**config.mk**
```make
export PLATFORM = asap7
export DESIGN_NAME = hazard_controller
export DESIGN_NICKNAME = d
export VERILOG_FILES = /design/src/rtl/hazard_controller.sv
export SDC_FILE = /design/constraint.sdc
export NUM_CORES = 1
export LEC_CHECK = 0
export ABC_AREA = 1
export BUFFER_PORTS_ARGS = -buffer_cell BUFx2_ASAP7_75t_R
export CAP_MARGIN = 20
export CORE_MARGIN = 2.5
export CORE_UTILIZATION = 59
export CORNER = TC
export DETAILED_ROUTE_END_ITERATION = 10
export GPL_ROUTABILITY_DRIVEN = 1
export PLACE_DENSITY = 0.88
export SLEW_MARGIN = 10
export SYNTH_ARGS = -nofsm -noshare
export SYNTH_HDL_FRONTEND = slang
export SYNTH_SLANG_ARGS = --single-unit
```
**constraint.sdc**
```tcl
# times in ps, capacitances in fF
create_clock -name clk_i -period 580 [get_ports clk_i]
set_input_delay 145 -clock clk_i [delete_from_list [all_inputs] [get_ports clk_i]]
set_output_delay 145 -clock clk_i [all_outputs]
set_load 2 [all_outputs]
```
**src/rtl/hazard_controller.sv**
```systemverilog
// Pipeline hazard controller: operand forwarding, load-use/RAW stalls and jump flushes.
// Build option: define HAZARD_FORWARDING_EN to enable MEM/WB forwarding with one-cycle load-use stalls.
package hazard_pkg;
    typedef enum logic [1:0] {
        FW_SRC_NONE = 2'b00,
        FW_SRC_MEM  = 2'b01,
        FW_SRC_WB   = 2'b10
    } forward_source_e;
endpackage

module hazard_controller
    import hazard_pkg::*;
(
    input  logic            clk_i,
    input  logic            rst_i,
    input  logic [4:0]      id_rs1_addr_i,
    input  logic [4:0]      id_rs2_addr_i,
    input  logic            id_uses_rs1_i,
    input  logic            id_uses_rs2_i,
    input  logic [4:0]      ex_rs1_addr_i,
    input  logic [4:0]      ex_rs2_addr_i,
    input  logic [4:0]      ex_rd_addr_i,
    input  logic            ex_reg_write_i,
    input  logic            ex_mem_read_i,
    input  logic            ex_jump_i,
    input  logic [4:0]      mem_rd_addr_i,
    input  logic            mem_reg_write_i,
    input  logic [4:0]      wb_rd_addr_i,
    input  logic            wb_reg_write_i,
    output forward_source_e rs1_forward_source_o,
    output forward_source_e rs2_forward_source_o,
    output logic            stall_o,
    output logic            bubble_ex_o,
    output logic            flush_id_o,
    output logic [15:0]     stall_count_o
);

    typedef enum logic [1:0] {StRun, StStall, StFlush} state_e;

    state_e      state_q, state_d;
    logic [1:0]  depth_q, depth_d;
    logic [15:0] stall_cnt_q, stall_cnt_d;
    logic [1:0]  hazard_depth;

    function automatic logic producer_match(input logic we, input logic [4:0] rd,
                                            input logic [4:0] r);
        return we && (rd != 5'd0) && (rd == r);
    endfunction

    function automatic logic id_match(input logic we, input logic [4:0] rd,
                                      input logic use1, input logic [4:0] r1,
                                      input logic use2, input logic [4:0] r2);
        return (use1 && producer_match(we, rd, r1)) || (use2 && producer_match(we, rd, r2));
    endfunction

`ifdef HAZARD_FORWARDING_EN
    function automatic forward_source_e fwd_sel(input logic [4:0] r, input logic [4:0] mem_rd,
                                                input logic mem_we, input logic [4:0] wb_rd,
                                                input logic wb_we);
        if (producer_match(mem_we, mem_rd, r)) return FW_SRC_MEM;
        if (producer_match(wb_we, wb_rd, r))   return FW_SRC_WB;
        return FW_SRC_NONE;
    endfunction

    always_comb begin
        rs1_forward_source_o = FW_SRC_NONE;
        rs2_forward_source_o = FW_SRC_NONE;
        if (!rst_i) begin
            rs1_forward_source_o = fwd_sel(ex_rs1_addr_i, mem_rd_addr_i, mem_reg_write_i,
                                           wb_rd_addr_i, wb_reg_write_i);
            rs2_forward_source_o = fwd_sel(ex_rs2_addr_i, mem_rd_addr_i, mem_reg_write_i,
                                           wb_rd_addr_i, wb_reg_write_i);
        end
    end

    // Only a load in EX cannot be forwarded in time; one bubble lets it reach MEM.
    always_comb begin
        hazard_depth = 2'd0;
        if (ex_mem_read_i && id_match(ex_reg_write_i, ex_rd_addr_i, id_uses_rs1_i,
                                      id_rs1_addr_i, id_uses_rs2_i, id_rs2_addr_i)) begin
            hazard_depth = 2'd1;
        end
    end
`else
    logic ex_hit, mem_hit, wb_hit;
    logic unused_inputs;

    assign rs1_forward_source_o = FW_SRC_NONE;
    assign rs2_forward_source_o = FW_SRC_NONE;
    assign unused_inputs = ^{ex_rs1_addr_i, ex_rs2_addr_i, ex_mem_read_i};

    assign ex_hit  = id_match(ex_reg_write_i, ex_rd_addr_i, id_uses_rs1_i, id_rs1_addr_i,
                              id_uses_rs2_i, id_rs2_addr_i);
    assign mem_hit = id_match(mem_reg_write_i, mem_rd_addr_i, id_uses_rs1_i, id_rs1_addr_i,
                              id_uses_rs2_i, id_rs2_addr_i);
    assign wb_hit  = id_match(wb_reg_write_i, wb_rd_addr_i, id_uses_rs1_i, id_rs1_addr_i,
                              id_uses_rs2_i, id_rs2_addr_i);

    // Wait until the nearest producer has written back: EX needs 3 cycles, MEM 2, WB 1.
    always_comb begin
        hazard_depth = 2'd0;
        if (ex_hit) begin
            hazard_depth = 2'd3;
        end else if (mem_hit) begin
            hazard_depth = 2'd2;
        end else if (wb_hit) begin
            hazard_depth = 2'd1;
        end
    end
`endif

    always_comb begin
        state_d = state_q;
        depth_d = depth_q;
        if (ex_jump_i) begin
            state_d = StFlush;
            depth_d = 2'd0;
        end else begin
            case (state_q)
                StRun: begin
                    if (hazard_depth != 2'd0) begin
                        state_d = StStall;
                        depth_d = hazard_depth;
                    end
                end
                StStall: begin
                    depth_d = depth_q - 2'd1;
                    if (depth_q == 2'd1) state_d = StRun;
                end
                StFlush: state_d = StRun;
                default: state_d = StRun;
            endcase
        end
    end

    assign stall_o       = (state_q == StStall) && !ex_jump_i;
    assign flush_id_o    = ex_jump_i && !rst_i;
    assign bubble_ex_o   = stall_o || flush_id_o;
    assign stall_count_o = stall_cnt_q;

    always_comb begin
        stall_cnt_d = stall_cnt_q;
        if (stall_o && (stall_cnt_q != 16'hFFFF)) stall_cnt_d = stall_cnt_q + 16'd1;
    end

    always_ff @(posedge clk_i or posedge rst_i) begin
        if (rst_i) begin
            state_q     <= StRun;
            depth_q     <= 2'd0;
            stall_cnt_q <= 16'd0;
        end else begin
            state_q     <= state_d;
            depth_q     <= depth_d;
            stall_cnt_q <= stall_cnt_d;
        end
    end

endmodule

```
==> results of run 1 <==
[critical path, stage by stage]
cell and delay, ps:
BUFx2 21, INVx1 24, AND3x1 66, BUFx2 38
[kinds of logic after synthesis]
kind of cell    Yosys count
flops                    20
other cells               2
xor+xnor                 30
buf+inv                  73
simple gates            128
compound gates           42
[registers in the layout, indices dropped and copies added (netlist names)]
| name | count |
|---|---|
| state_q | 2 |
| stall_count_o | 16 |
| depth_q | 2 |
[cell usage after synthesis]
master	instances
AND2x2	7
AND3x1	10
AND5x1	1
AO21x1	5
AOI21x1	11
AOI22x1	6
BUFx2	8
BUFx3	5
DFFASRHQNx1	20
INVx1	55
INVx2	5
NAND2x1	44
NAND2x2	3
NAND3x1	8
NAND3x2	1
NOR2x1	35
NOR2x2	2
NOR3x1	10
OA21x2	2
OAI21x1	12
OAI22x1	6
OR2x2	1
OR3x1	4
OR4x1	2
TIEHIx1	1
TIELOx1	1
XNOR2x2	6
XOR2x1	3
XOR2x2	21
[cells in the final DEF (no fill, tap or decap), types with 3 or more instances in the layout]
| cell type | Yosys | routed |
|---|---|---|
| INVx1 | 55 | 55 |
| NAND3x1 | 8 | 8 |
| AOI21x1 | 11 | 11 |
| AOI22x1 | 6 | 6 |
| OAI22x1 | 6 | 6 |
| AND3x1 | 10 | 10 |
| BUFx2 | 8 | 54 |
| TIEHIx1 | 1 | 20 |
| XNOR2x2 | 6 | 6 |
| NOR2x1 | 35 | 35 |
| DFFASRHQNx1 | 20 | 20 |
| NAND2x1 | 44 | 44 |
| OAI21x1 | 12 | 12 |
| XOR2x1 | 3 | 3 |
| OR3x1 | 4 | 4 |
| AO21x1 | 5 | 5 |
| NAND2x2 | 3 | 3 |
| AND2x2 | 7 | 7 |
| XOR2x2 | 21 | 21 |
| NOR3x1 | 10 | 10 |
| INVx2 | 5 | 5 |
| TIELOx1 | 1 | 4 |
[power by group]
group / total, uW / switching [uW] / leakage (uW) / internal (uW)
Combinational: 104 / 56.8 / 0.0234 / 46.8
Clock: 19.5 / 13.5 / 0.000281 / 6.10
Sequential: 70.4 / 14.8 / 0.00354 / 55.5
Total: 194 / 85.0 / 0.0272 / 108
[layout make-up]
class | count | area [um^2]
tie | 24 | 1.05
clock buffer | 3 | 0.219
timing repair buffer | 51 | 3.72
fill | 297 | 15.2
multi-input combinational | 200 | 23.0
tap | 54 | 1.57
sequential | 20 | 7.58
inverter | 60 | 2.70
clock inverter | 1 | 0.0729
[worst paths after layout]
| kind | to | slack [ps] | depth (start not counted) |
|---|---|---|---|
| setup / recovery | stall_o | 139 | 4 |
| hold / removal | stall_count_o[11] | 56 | 1 |
| setup reg to reg | stall_count_o[10] | 284 | 7 |
| hold reg to reg | stall_count_o[11] | 56 | 1 |
| max in group asynchronous | state_q[0] | 411 | 2 |
| min in group asynchronous | stall_count_o[3] | 137 | 2 |
[per-stage QoR]
step | total power (uW) | cells | utilization [%] | hold WS, ps | worst slack (ps)
final | 194 | 413 | 72.4 | 55.5 | 139
after global routing | 201 | 413 | 72.4 | 58.8 | 134
after global placement | 174 | 409 | 71.9 | 56.6 | 142
after detailed placement | 176 | 409 | 71.9 | 58.2 | 139
after floorplan | 148 | 317 | - | 54.9 | 215
after CTS | 194 | 413 | 72.4 | 55.8 | 137
[metal layers]
layer,vias to the layer above,global-route usage (%),part of all wire (%)
M1,1001,-,-
M4,52,1.47,8.0
M7,-,0,0
M6,0,0,0
M2,1306,10.5,35
M5,2,2.78,8.1
M3,127,10.8,49
==> results.sh, run 1 <==
export IMPL_max_slew_margin_pct=47.1
export IMPL_numCtsBuffers=3
export IMPL_status="finished clean"
export IMPL_route_m4_wl_um=56
export IMPL_grt_total_usage_pct=5.27
export IMPL_critical_path_arrival_ps=296
export IMPL_io_pins=67
export IMPL_ctsHoldBuffers=0
export IMPL_synth_distinct_cells=29
export IMPL_wire_per_inst_um=1.70
export IMPL_ys_seq_area_share_pct=22.1
export IMPL_drtIter0Drc=47
export IMPL_yosys_warnings=1
export IMPL_dieArea_um2=160
export IMPL_die_w_um=12.6
export IMPL_wl_um=704
export IMPL_synth_cells=295
export IMPL_ys_seq_elements=20
export IMPL_synth_area_leaders="DFFASRHQNx1, NAND2x1, XOR2x2"
export IMPL_leakage_uw=0.0272
export IMPL_critical_path_required_ps=435
export IMPL_core_rowCount=27
export IMPL_die_height_um=12.6
export IMPL_place_congestion=0.551
export IMPL_diodes=0
export IMPL_path_class="in -> out"
export IMPL_synth_compound_area_share_pct=14.8
export IMPL_cts_path_max_buffers=2
export IMPL_ant_nets=0
export IMPL_avgSynthCellArea_um2=0.117
export IMPL_via_per_inst=6.02
export IMPL_yosysTopAreaCell="DFFASRHQNx1"
export IMPL_yosys_area_share_simple_pct=38.0
export IMPL_cp_end_kind="output pin"
export IMPL_drive_gt1_share_pct=28.7
export IMPL_cts_clk_slew_worst_paths_ps=39
export IMPL_slew_violations=0
export IMPL_vias=2488
export IMPL_cts_setup_buffers=0
export IMPL_grt_pass1_vias=2392
export IMPL_drcViolationCount=0
export IMPL_grt_pass1_wl_um=1110
export IMPL_reg2reg_from="stall_count_o[1]"
export IMPL_synthAdderAreaFrac_pct=0
export IMPL_yosysTopAreaCellShare_pct=22.1
export IMPL_dp_hpwl_um=631
export IMPL_netlist_area_um2=34.4
export IMPL_tns_ps=0
export IMPL_clk_latency_ps=49
export IMPL_synth_comb_area_leader="simple AND/OR/NAND/NOR gates"
export IMPL_initial_core_util_pct=62.4
export IMPL_drt_m2_wl_um=245
export IMPL_clock_sinks=20
export IMPL_hold_violations=0
export IMPL_h_tree_depth=1
export IMPL_core_area_um2=55.1
export IMPL_max_freq_mhz=2270
export IMPL_tightest_slew_ps=169
export IMPL_dpl_cell_area_um2=39.6
export IMPL_cts_tree="done"
export IMPL_rsz0062_at_grt="no"
export IMPL_hold_class="reg -> reg"
export IMPL_post_route_period_util_pct=76.0
export IMPL_critPathLaunchType="input pin"
export IMPL_area_growth_pct=16.1
export IMPL_routed_wl_m3_um=345
export IMPL_maxCapViolCount=0
export IMPL_worstHoldStart="stall_count_o[11]"
export IMPL_critical_path_startpoint="ex_jump_i"
export IMPL_nNetsFinal=404
export IMPL_cts_resized=0
export IMPL_final_area_um2=39.9
export IMPL_fin_crit_ps=441
export IMPL_synth_xor_area_share_pct=14.1
export IMPL_grt_overflow=0
export IMPL_cts_root_buf="BUFx2"
export IMPL_finClkSkew_ps=5.63
export IMPL_portBuffers=51
export IMPL_cp_max_fo=11
export IMPL_p_per_area_mw_per_mm2=4850
export IMPL_setup_violations=0
export IMPL_grt_start_max_net_pins=21
export IMPL_drtPass1Iterations=4
export IMPL_ir_drop_mv=1.21
(Power assumes the default switching activity.)
==> run 2: changes to the inputs <==
Settings changed: CORE_UTILIZATION 59 to 55, PLACE_DENSITY 0.88 to 0.83.
Clock period 580 ps to 457 ps, I/O delays scaled along.
==> run 2 against run 1 <==
Against the previous run:
- first-iteration DRC count unchanged
- sequential share of layout area decreased by 0.069 points
- final cell count grew 0.73%
- routed wire length is 3.0% lower
- hold slack got worse by 1.3 ps
- non-clock buffer count grew 1
- via count fell by 1.5%
- die area rose by 4.4%
==> results.sh, run 2 (synthesis results as in run 1) <==
export IMPL_status="finished clean"
export IMPL_wire_per_inst_um=1.64
export IMPL_nFillCells=336
export IMPL_core_area_um2=59.2
export IMPL_finClkSkew_ps=5.49
export IMPL_die_height_um=12.9
export IMPL_hold_class="reg -> reg"
export IMPL_cts_clk_slew_worst_paths_ps=38
export IMPL_gr_usage_m3_pct=9.86
export IMPL_clk_latency_ps=48
export IMPL_multi_input_area_um2=23.0
export IMPL_clock_sinks=20
export IMPL_nNetsFinal=405
export IMPL_core_rowCount=28
export IMPL_wl_um=683
export IMPL_grt_pass1_wl_um=1080
export IMPL_die_w_um=12.9
export IMPL_dieArea_um2=167
export IMPL_grt_start_max_net_pins=21
export IMPL_dp_worst_setup_slack_ps=97.5
export IMPL_drive_gt1_share_pct=28.9
export IMPL_fin_ws_ps=98.4
export IMPL_tightest_slew_ps=165
export IMPL_setup_violations=0
export IMPL_rsz0062_at_grt="no"
export IMPL_max_slew_margin_pct=48.3
export IMPL_cts_path_max_buffers=2
export IMPL_hold_violations=0
export IMPL_cts_root_buf="BUFx2"
export IMPL_cp_max_fo=8
export IMPL_critPathLaunchType="input pin"
export IMPL_numCtsBuffers=3
export IMPL_portBuffers=51
export IMPL_path_class="in -> out"
export IMPL_io_pins=67
export IMPL_ir_drop_mv=1.70
export IMPL_leakage_uw=0.0274
export IMPL_h_tree_depth=1
export IMPL_fin_crit_ps=359
export IMPL_cp_end_kind="output pin"
export IMPL_layout_commonest_cell="INVx1"
export IMPL_grt_busiest_layer="M2"
export IMPL_p_per_area_mw_per_mm2=6110
export IMPL_vias=2450
export IMPL_drtPass1Iterations=3
export IMPL_grt_total_usage_pct=4.95
export IMPL_cts_tree="done"
export IMPL_ctsHoldBuffers=0
export IMPL_layout_cells_most_common_list="INVx1, BUFx2, NAND2x1, NOR2x1, XOR2x2"
export IMPL_critical_path_arrival_ps=244
export IMPL_via_per_inst=5.89
export IMPL_largest_reg_flops=16
export IMPL_tns_ps=0
export IMPL_grt_pass1_vias=2349
export IMPL_drcViolationCount=0
export IMPL_diodes=0
export IMPL_max_freq_mhz=2790
export IMPL_dp_hpwl_um=614
export IMPL_grt_util_m4_pct=1.94
export IMPL_critical_path_required_ps=343
export IMPL_maxCapViolCount=0
export IMPL_ant_nets=0
export IMPL_cts_setup_buffers=0
export IMPL_hold_ws_ps=54.2
export IMPL_area_growth_pct=16.5
export IMPL_drtIter0Drc=47
export IMPL_place_congestion=0.561
export IMPL_initial_core_util_pct=58.1
export IMPL_grt_m2_usage_pct=9.94
export IMPL_cts_resized=0
export IMPL_post_route_period_util_pct=78.5
export IMPL_ff_latch_area_um2=7.58
export IMPL_slew_violations=0
export IMPL_grt_overflow=0
-- run 2: report_power, final --
group	leakage [uW]	switching [uW]	internal, uW	total (uW)
sequential	0.00354	18.7	70.5	89.2
combinational	0.0236	71.3	59.5	131
clock	0.000281	16.8	7.73	24.6
total	0.0274	107	138	245
-- run 2: area by class of cell --
class / instances / share of cell area (%)
multi-input cells: 200 / 57.4
flip-flops and latches: 20 / 18.9
repair buffers: 52 / 9.50
inverters: 60 / 6.73
well taps: 56 / 4.08
tie cells: 24 / 2.62
clock buffers: 3 / 0.546
clock inverters: 1 / 0.182
-- run 2: path summary, 6_finish.rpt --
path,start,endpoint,slack [ps],cells after the start
setup reg to reg,stall_count_o[1],stall_count_o[10],163,7
setup / recovery,ex_jump_i,stall_o,98,4
min in group asynchronous,rst_i,stall_count_o[11],103,2
hold reg to reg,stall_count_o[11],stall_count_o[11],54,1
hold / removal,stall_count_o[11],stall_count_o[11],54,1
max in group asynchronous,rst_i,state_q[0],321,2
-- run 2: layer usage --
layer  wire length, um  part of all wire, %
M4                  68                   10
M3                 313                   46
M6                   0                    0
M2                 242                   35
M7                   0                    0
M5                  58                  8.5
-- run 2: per-stage QoR --
step                instance area [um^2]  total power, uW  cells  util [%]
global route                        40.1              254    416      67.7
CTS                                 40.1              246    416      67.7
global placement                    39.8              221    412      67.2
detailed placement                  39.8              223    412      67.2
floorplan                           35.3              188    317         -
finish                              40.1              245    416      67.7
-- run 2: critical path, stage by stage --
cell	delay, ps
BUFx2	21
INVx1	23
AND3x1	51
BUFx2	33
==> run 3: changes to the inputs <==
Settings changed: ABC_AREA 1 to 0, CORE_UTILIZATION 55 to 51, PLACE_DENSITY 0.83 to 0.82.
Clock period 457 ps to 370 ps, I/O delays scaled along.
==> run 3 against run 2 <==
Against the previous run:
- non-clock buffer count up 4
- final cell count down 33%
- first-iteration DRC count shrank 57%
- sequential cell count is the same
- clock skew fell by 1.8 ps
- critical path depth grew 3
- critical path type is now reg -> reg
- critical endpoint is now stall_count_o[8]
==> results.sh, run 3 <==
export IMPL_dp_hpwl_um=451
export IMPL_cts_setup_buffers=0
export IMPL_via_per_inst=5.80
export IMPL_cts_resized=0
export IMPL_grt_total_usage_pct=4.43
export IMPL_hold_class="in -> reg"
export IMPL_synth_flop_cell="DFFASRHQNx1"
export IMPL_clk_latency_ps=45
export IMPL_ys_seq_elements=20
export IMPL_async_reset_ff_share_pct=100
export IMPL_ctsHoldBuffers=0
export IMPL_utilization_pct=70.0
export IMPL_hold_ws_ps=49.5
export IMPL_initial_core_util_pct=54.9
export IMPL_drtIter0Drc=20
export IMPL_grt_start_max_net_pins=21
export IMPL_rsz0062_at_grt="no"
export IMPL_netlist_area_um2=22.5
export IMPL_clock_sinks=20
export IMPL_fin_crit_ps=356
export IMPL_drive_gt1_share_pct=48.1
export IMPL_drcViolationCount=0
export IMPL_synth_area_leaders="DFFASRHQNx1, XNOR2x2, XNOR2x1"
export IMPL_cp_max_fo=10
export IMPL_tightest_slew_ps=61.4
export IMPL_vias=1618
export IMPL_synth_most_common_cell="XNOR2x2"
export IMPL_synth_xor_area_share_pct=30.4
export IMPL_nNetsFinal=279
export IMPL_die_height_um=11.6
export IMPL_synth_commonest_cells="XNOR2x2, INVx1, DFFASRHQNx1"
export IMPL_critical_path_required_ps=398
export IMPL_total_power_uw=199
export IMPL_layout_commonest_cell="BUFx2"
export IMPL_place_congestion=0.539
export IMPL_synthAdderAreaFrac_pct=0
export IMPL_cp_end_kind="flip-flop"
export IMPL_layout_cells_most_common_list="BUFx2, XNOR2x2, INVx1, DFFASRHQNx1, TIEHIx1"
export IMPL_core_area_um2=40.9
export IMPL_synth_distinct_cells=26
export IMPL_h_tree_depth=1
export IMPL_wl_um=496
export IMPL_status="finished clean"
export IMPL_setup_violations=0
export IMPL_cts_root_buf="BUFx2"
export IMPL_dieArea_um2=135
export IMPL_cts_path_max_buffers=2
export IMPL_maxCapViolCount=0
export IMPL_leakage_uw=0.0192
export IMPL_yosysTopAreaCell="DFFASRHQNx1"
export IMPL_avgSynthCellArea_um2=0.142
export IMPL_ant_nets=0
export IMPL_yosysTopAreaCellShare_pct=33.7
export IMPL_io_pins=67
export IMPL_slew_violations=0
export IMPL_grt_pass1_wl_um=776
export IMPL_critical_path_arrival_ps=384
export IMPL_cts_clk_slew_worst_paths_ps=32
export IMPL_yosys_area_share_simple_pct=21.2
export IMPL_max_slew_margin_pct=80.8
export IMPL_core_rowCount=23
export IMPL_yosys_warnings=1
export IMPL_largest_reg_flops=16
export IMPL_synth_compound_area_share_pct=7.33
export IMPL_tns_ps=0
export IMPL_p_per_area_mw_per_mm2=6960
export IMPL_hold_violations=0
export IMPL_numCtsBuffers=3
export IMPL_grt_pass1_vias=1638
export IMPL_die_w_um=11.6
export IMPL_critPathLaunchType="flip-flop"
export IMPL_diodes=0
export IMPL_path_class="reg -> reg"
export IMPL_dp_worst_setup_slack_ps=17.9
export IMPL_grt_overflow=0
export IMPL_drt_m2_wl_um=153
export IMPL_fin_ws_ps=13.7
export IMPL_max_freq_mhz=2810
export IMPL_portBuffers=51
export IMPL_finClkSkew_ps=3.66
export IMPL_ir_drop_mv=2.52
export IMPL_synth_comb_area_leader="XOR/XNOR gates"
export IMPL_routed_wl_m3_um=213
export IMPL_cts_tree="done"
export IMPL_synth_cells=158
export IMPL_wire_per_inst_um=1.78
export IMPL_area_growth_pct=27.4
export IMPL_post_route_period_util_pct=96.3
export IMPL_ys_seq_area_share_pct=33.7
export IMPL_route_m4_wl_um=110
export IMPL_drtPass1Iterations=2
[run 3: where the power goes]
group	internal [uW]	switching, uW
sequential	69.5	10.6
clock	8.50	18.2
combinational	49.1	43.3
[run 3: routing by layer]
layer | vias to the layer above | global-route usage [%] | share of wire, %
M7 | - | 0 | 0
M6 | 0 | 0 | 0
M5 | 0 | 1.35 | 3.6
M4 | 20 | 5.03 | 22
M3 | 101 | 8.34 | 43
M2 | 857 | 7.22 | 31
M1 | 640 | - | -
[run 3: logic make-up (layout without fill, tap and decap cells)]
kind of cell           after synthesis  after routing
AND/OR/NAND/NOR                     49             49
XOR/XNOR                            42             42
buffers and inverters               30             83
AO/OA/AOI/OAI                       15             15
flip-flops                          20             20
other                                2             24
[run 3: final cells by class]
class	instances	area, um^2
Tap cell	46	1.34
Sequential cell	20	7.58
Inverter	24	1.05
Fill cell	243	12.3
Clock buffer	3	0.219
Tie cell	24	1.05
Timing Repair Buffer	56	4.16
Multi-Input combinational cell	106	13.2
[run 3: worst max-delay path, cell delays in order (launching register included)]
cell and delay [ps]:
DFFASRHQNx1 74, OR5x1 54, OR5x1 52, OR4x1 47
NOR3x1 19, OR2x2 38, OR5x2 32, XNOR2x1 22
[run 3: per-stage QoR]
stage          cells  area (um^2)
3_5_place_dp     276         28.4
2_1_floorplan    180         23.4
4_1_cts          279         28.6
6_report         279         28.6
5_1_grt          279         28.6
3_3_place_gp     276         28.4
[run 3: path summary, 6_finish.rpt]
path | end | start | slack [ps] | cells after the start
min in group asynchronous | state_q[1] | rst_i | 68 | 3
worst max-delay path | stall_count_o[8] | stall_count_o[2] | 14 | 7
worst min-delay path | state_q[1] | ex_jump_i | 50 | 1
worst max register to register | stall_count_o[8] | stall_count_o[2] | 14 | 7
max in group asynchronous | stall_count_o[9] | rst_i | 276 | 3
worst min register to register | stall_count_o[4] | stall_count_o[4] | 69 | 2
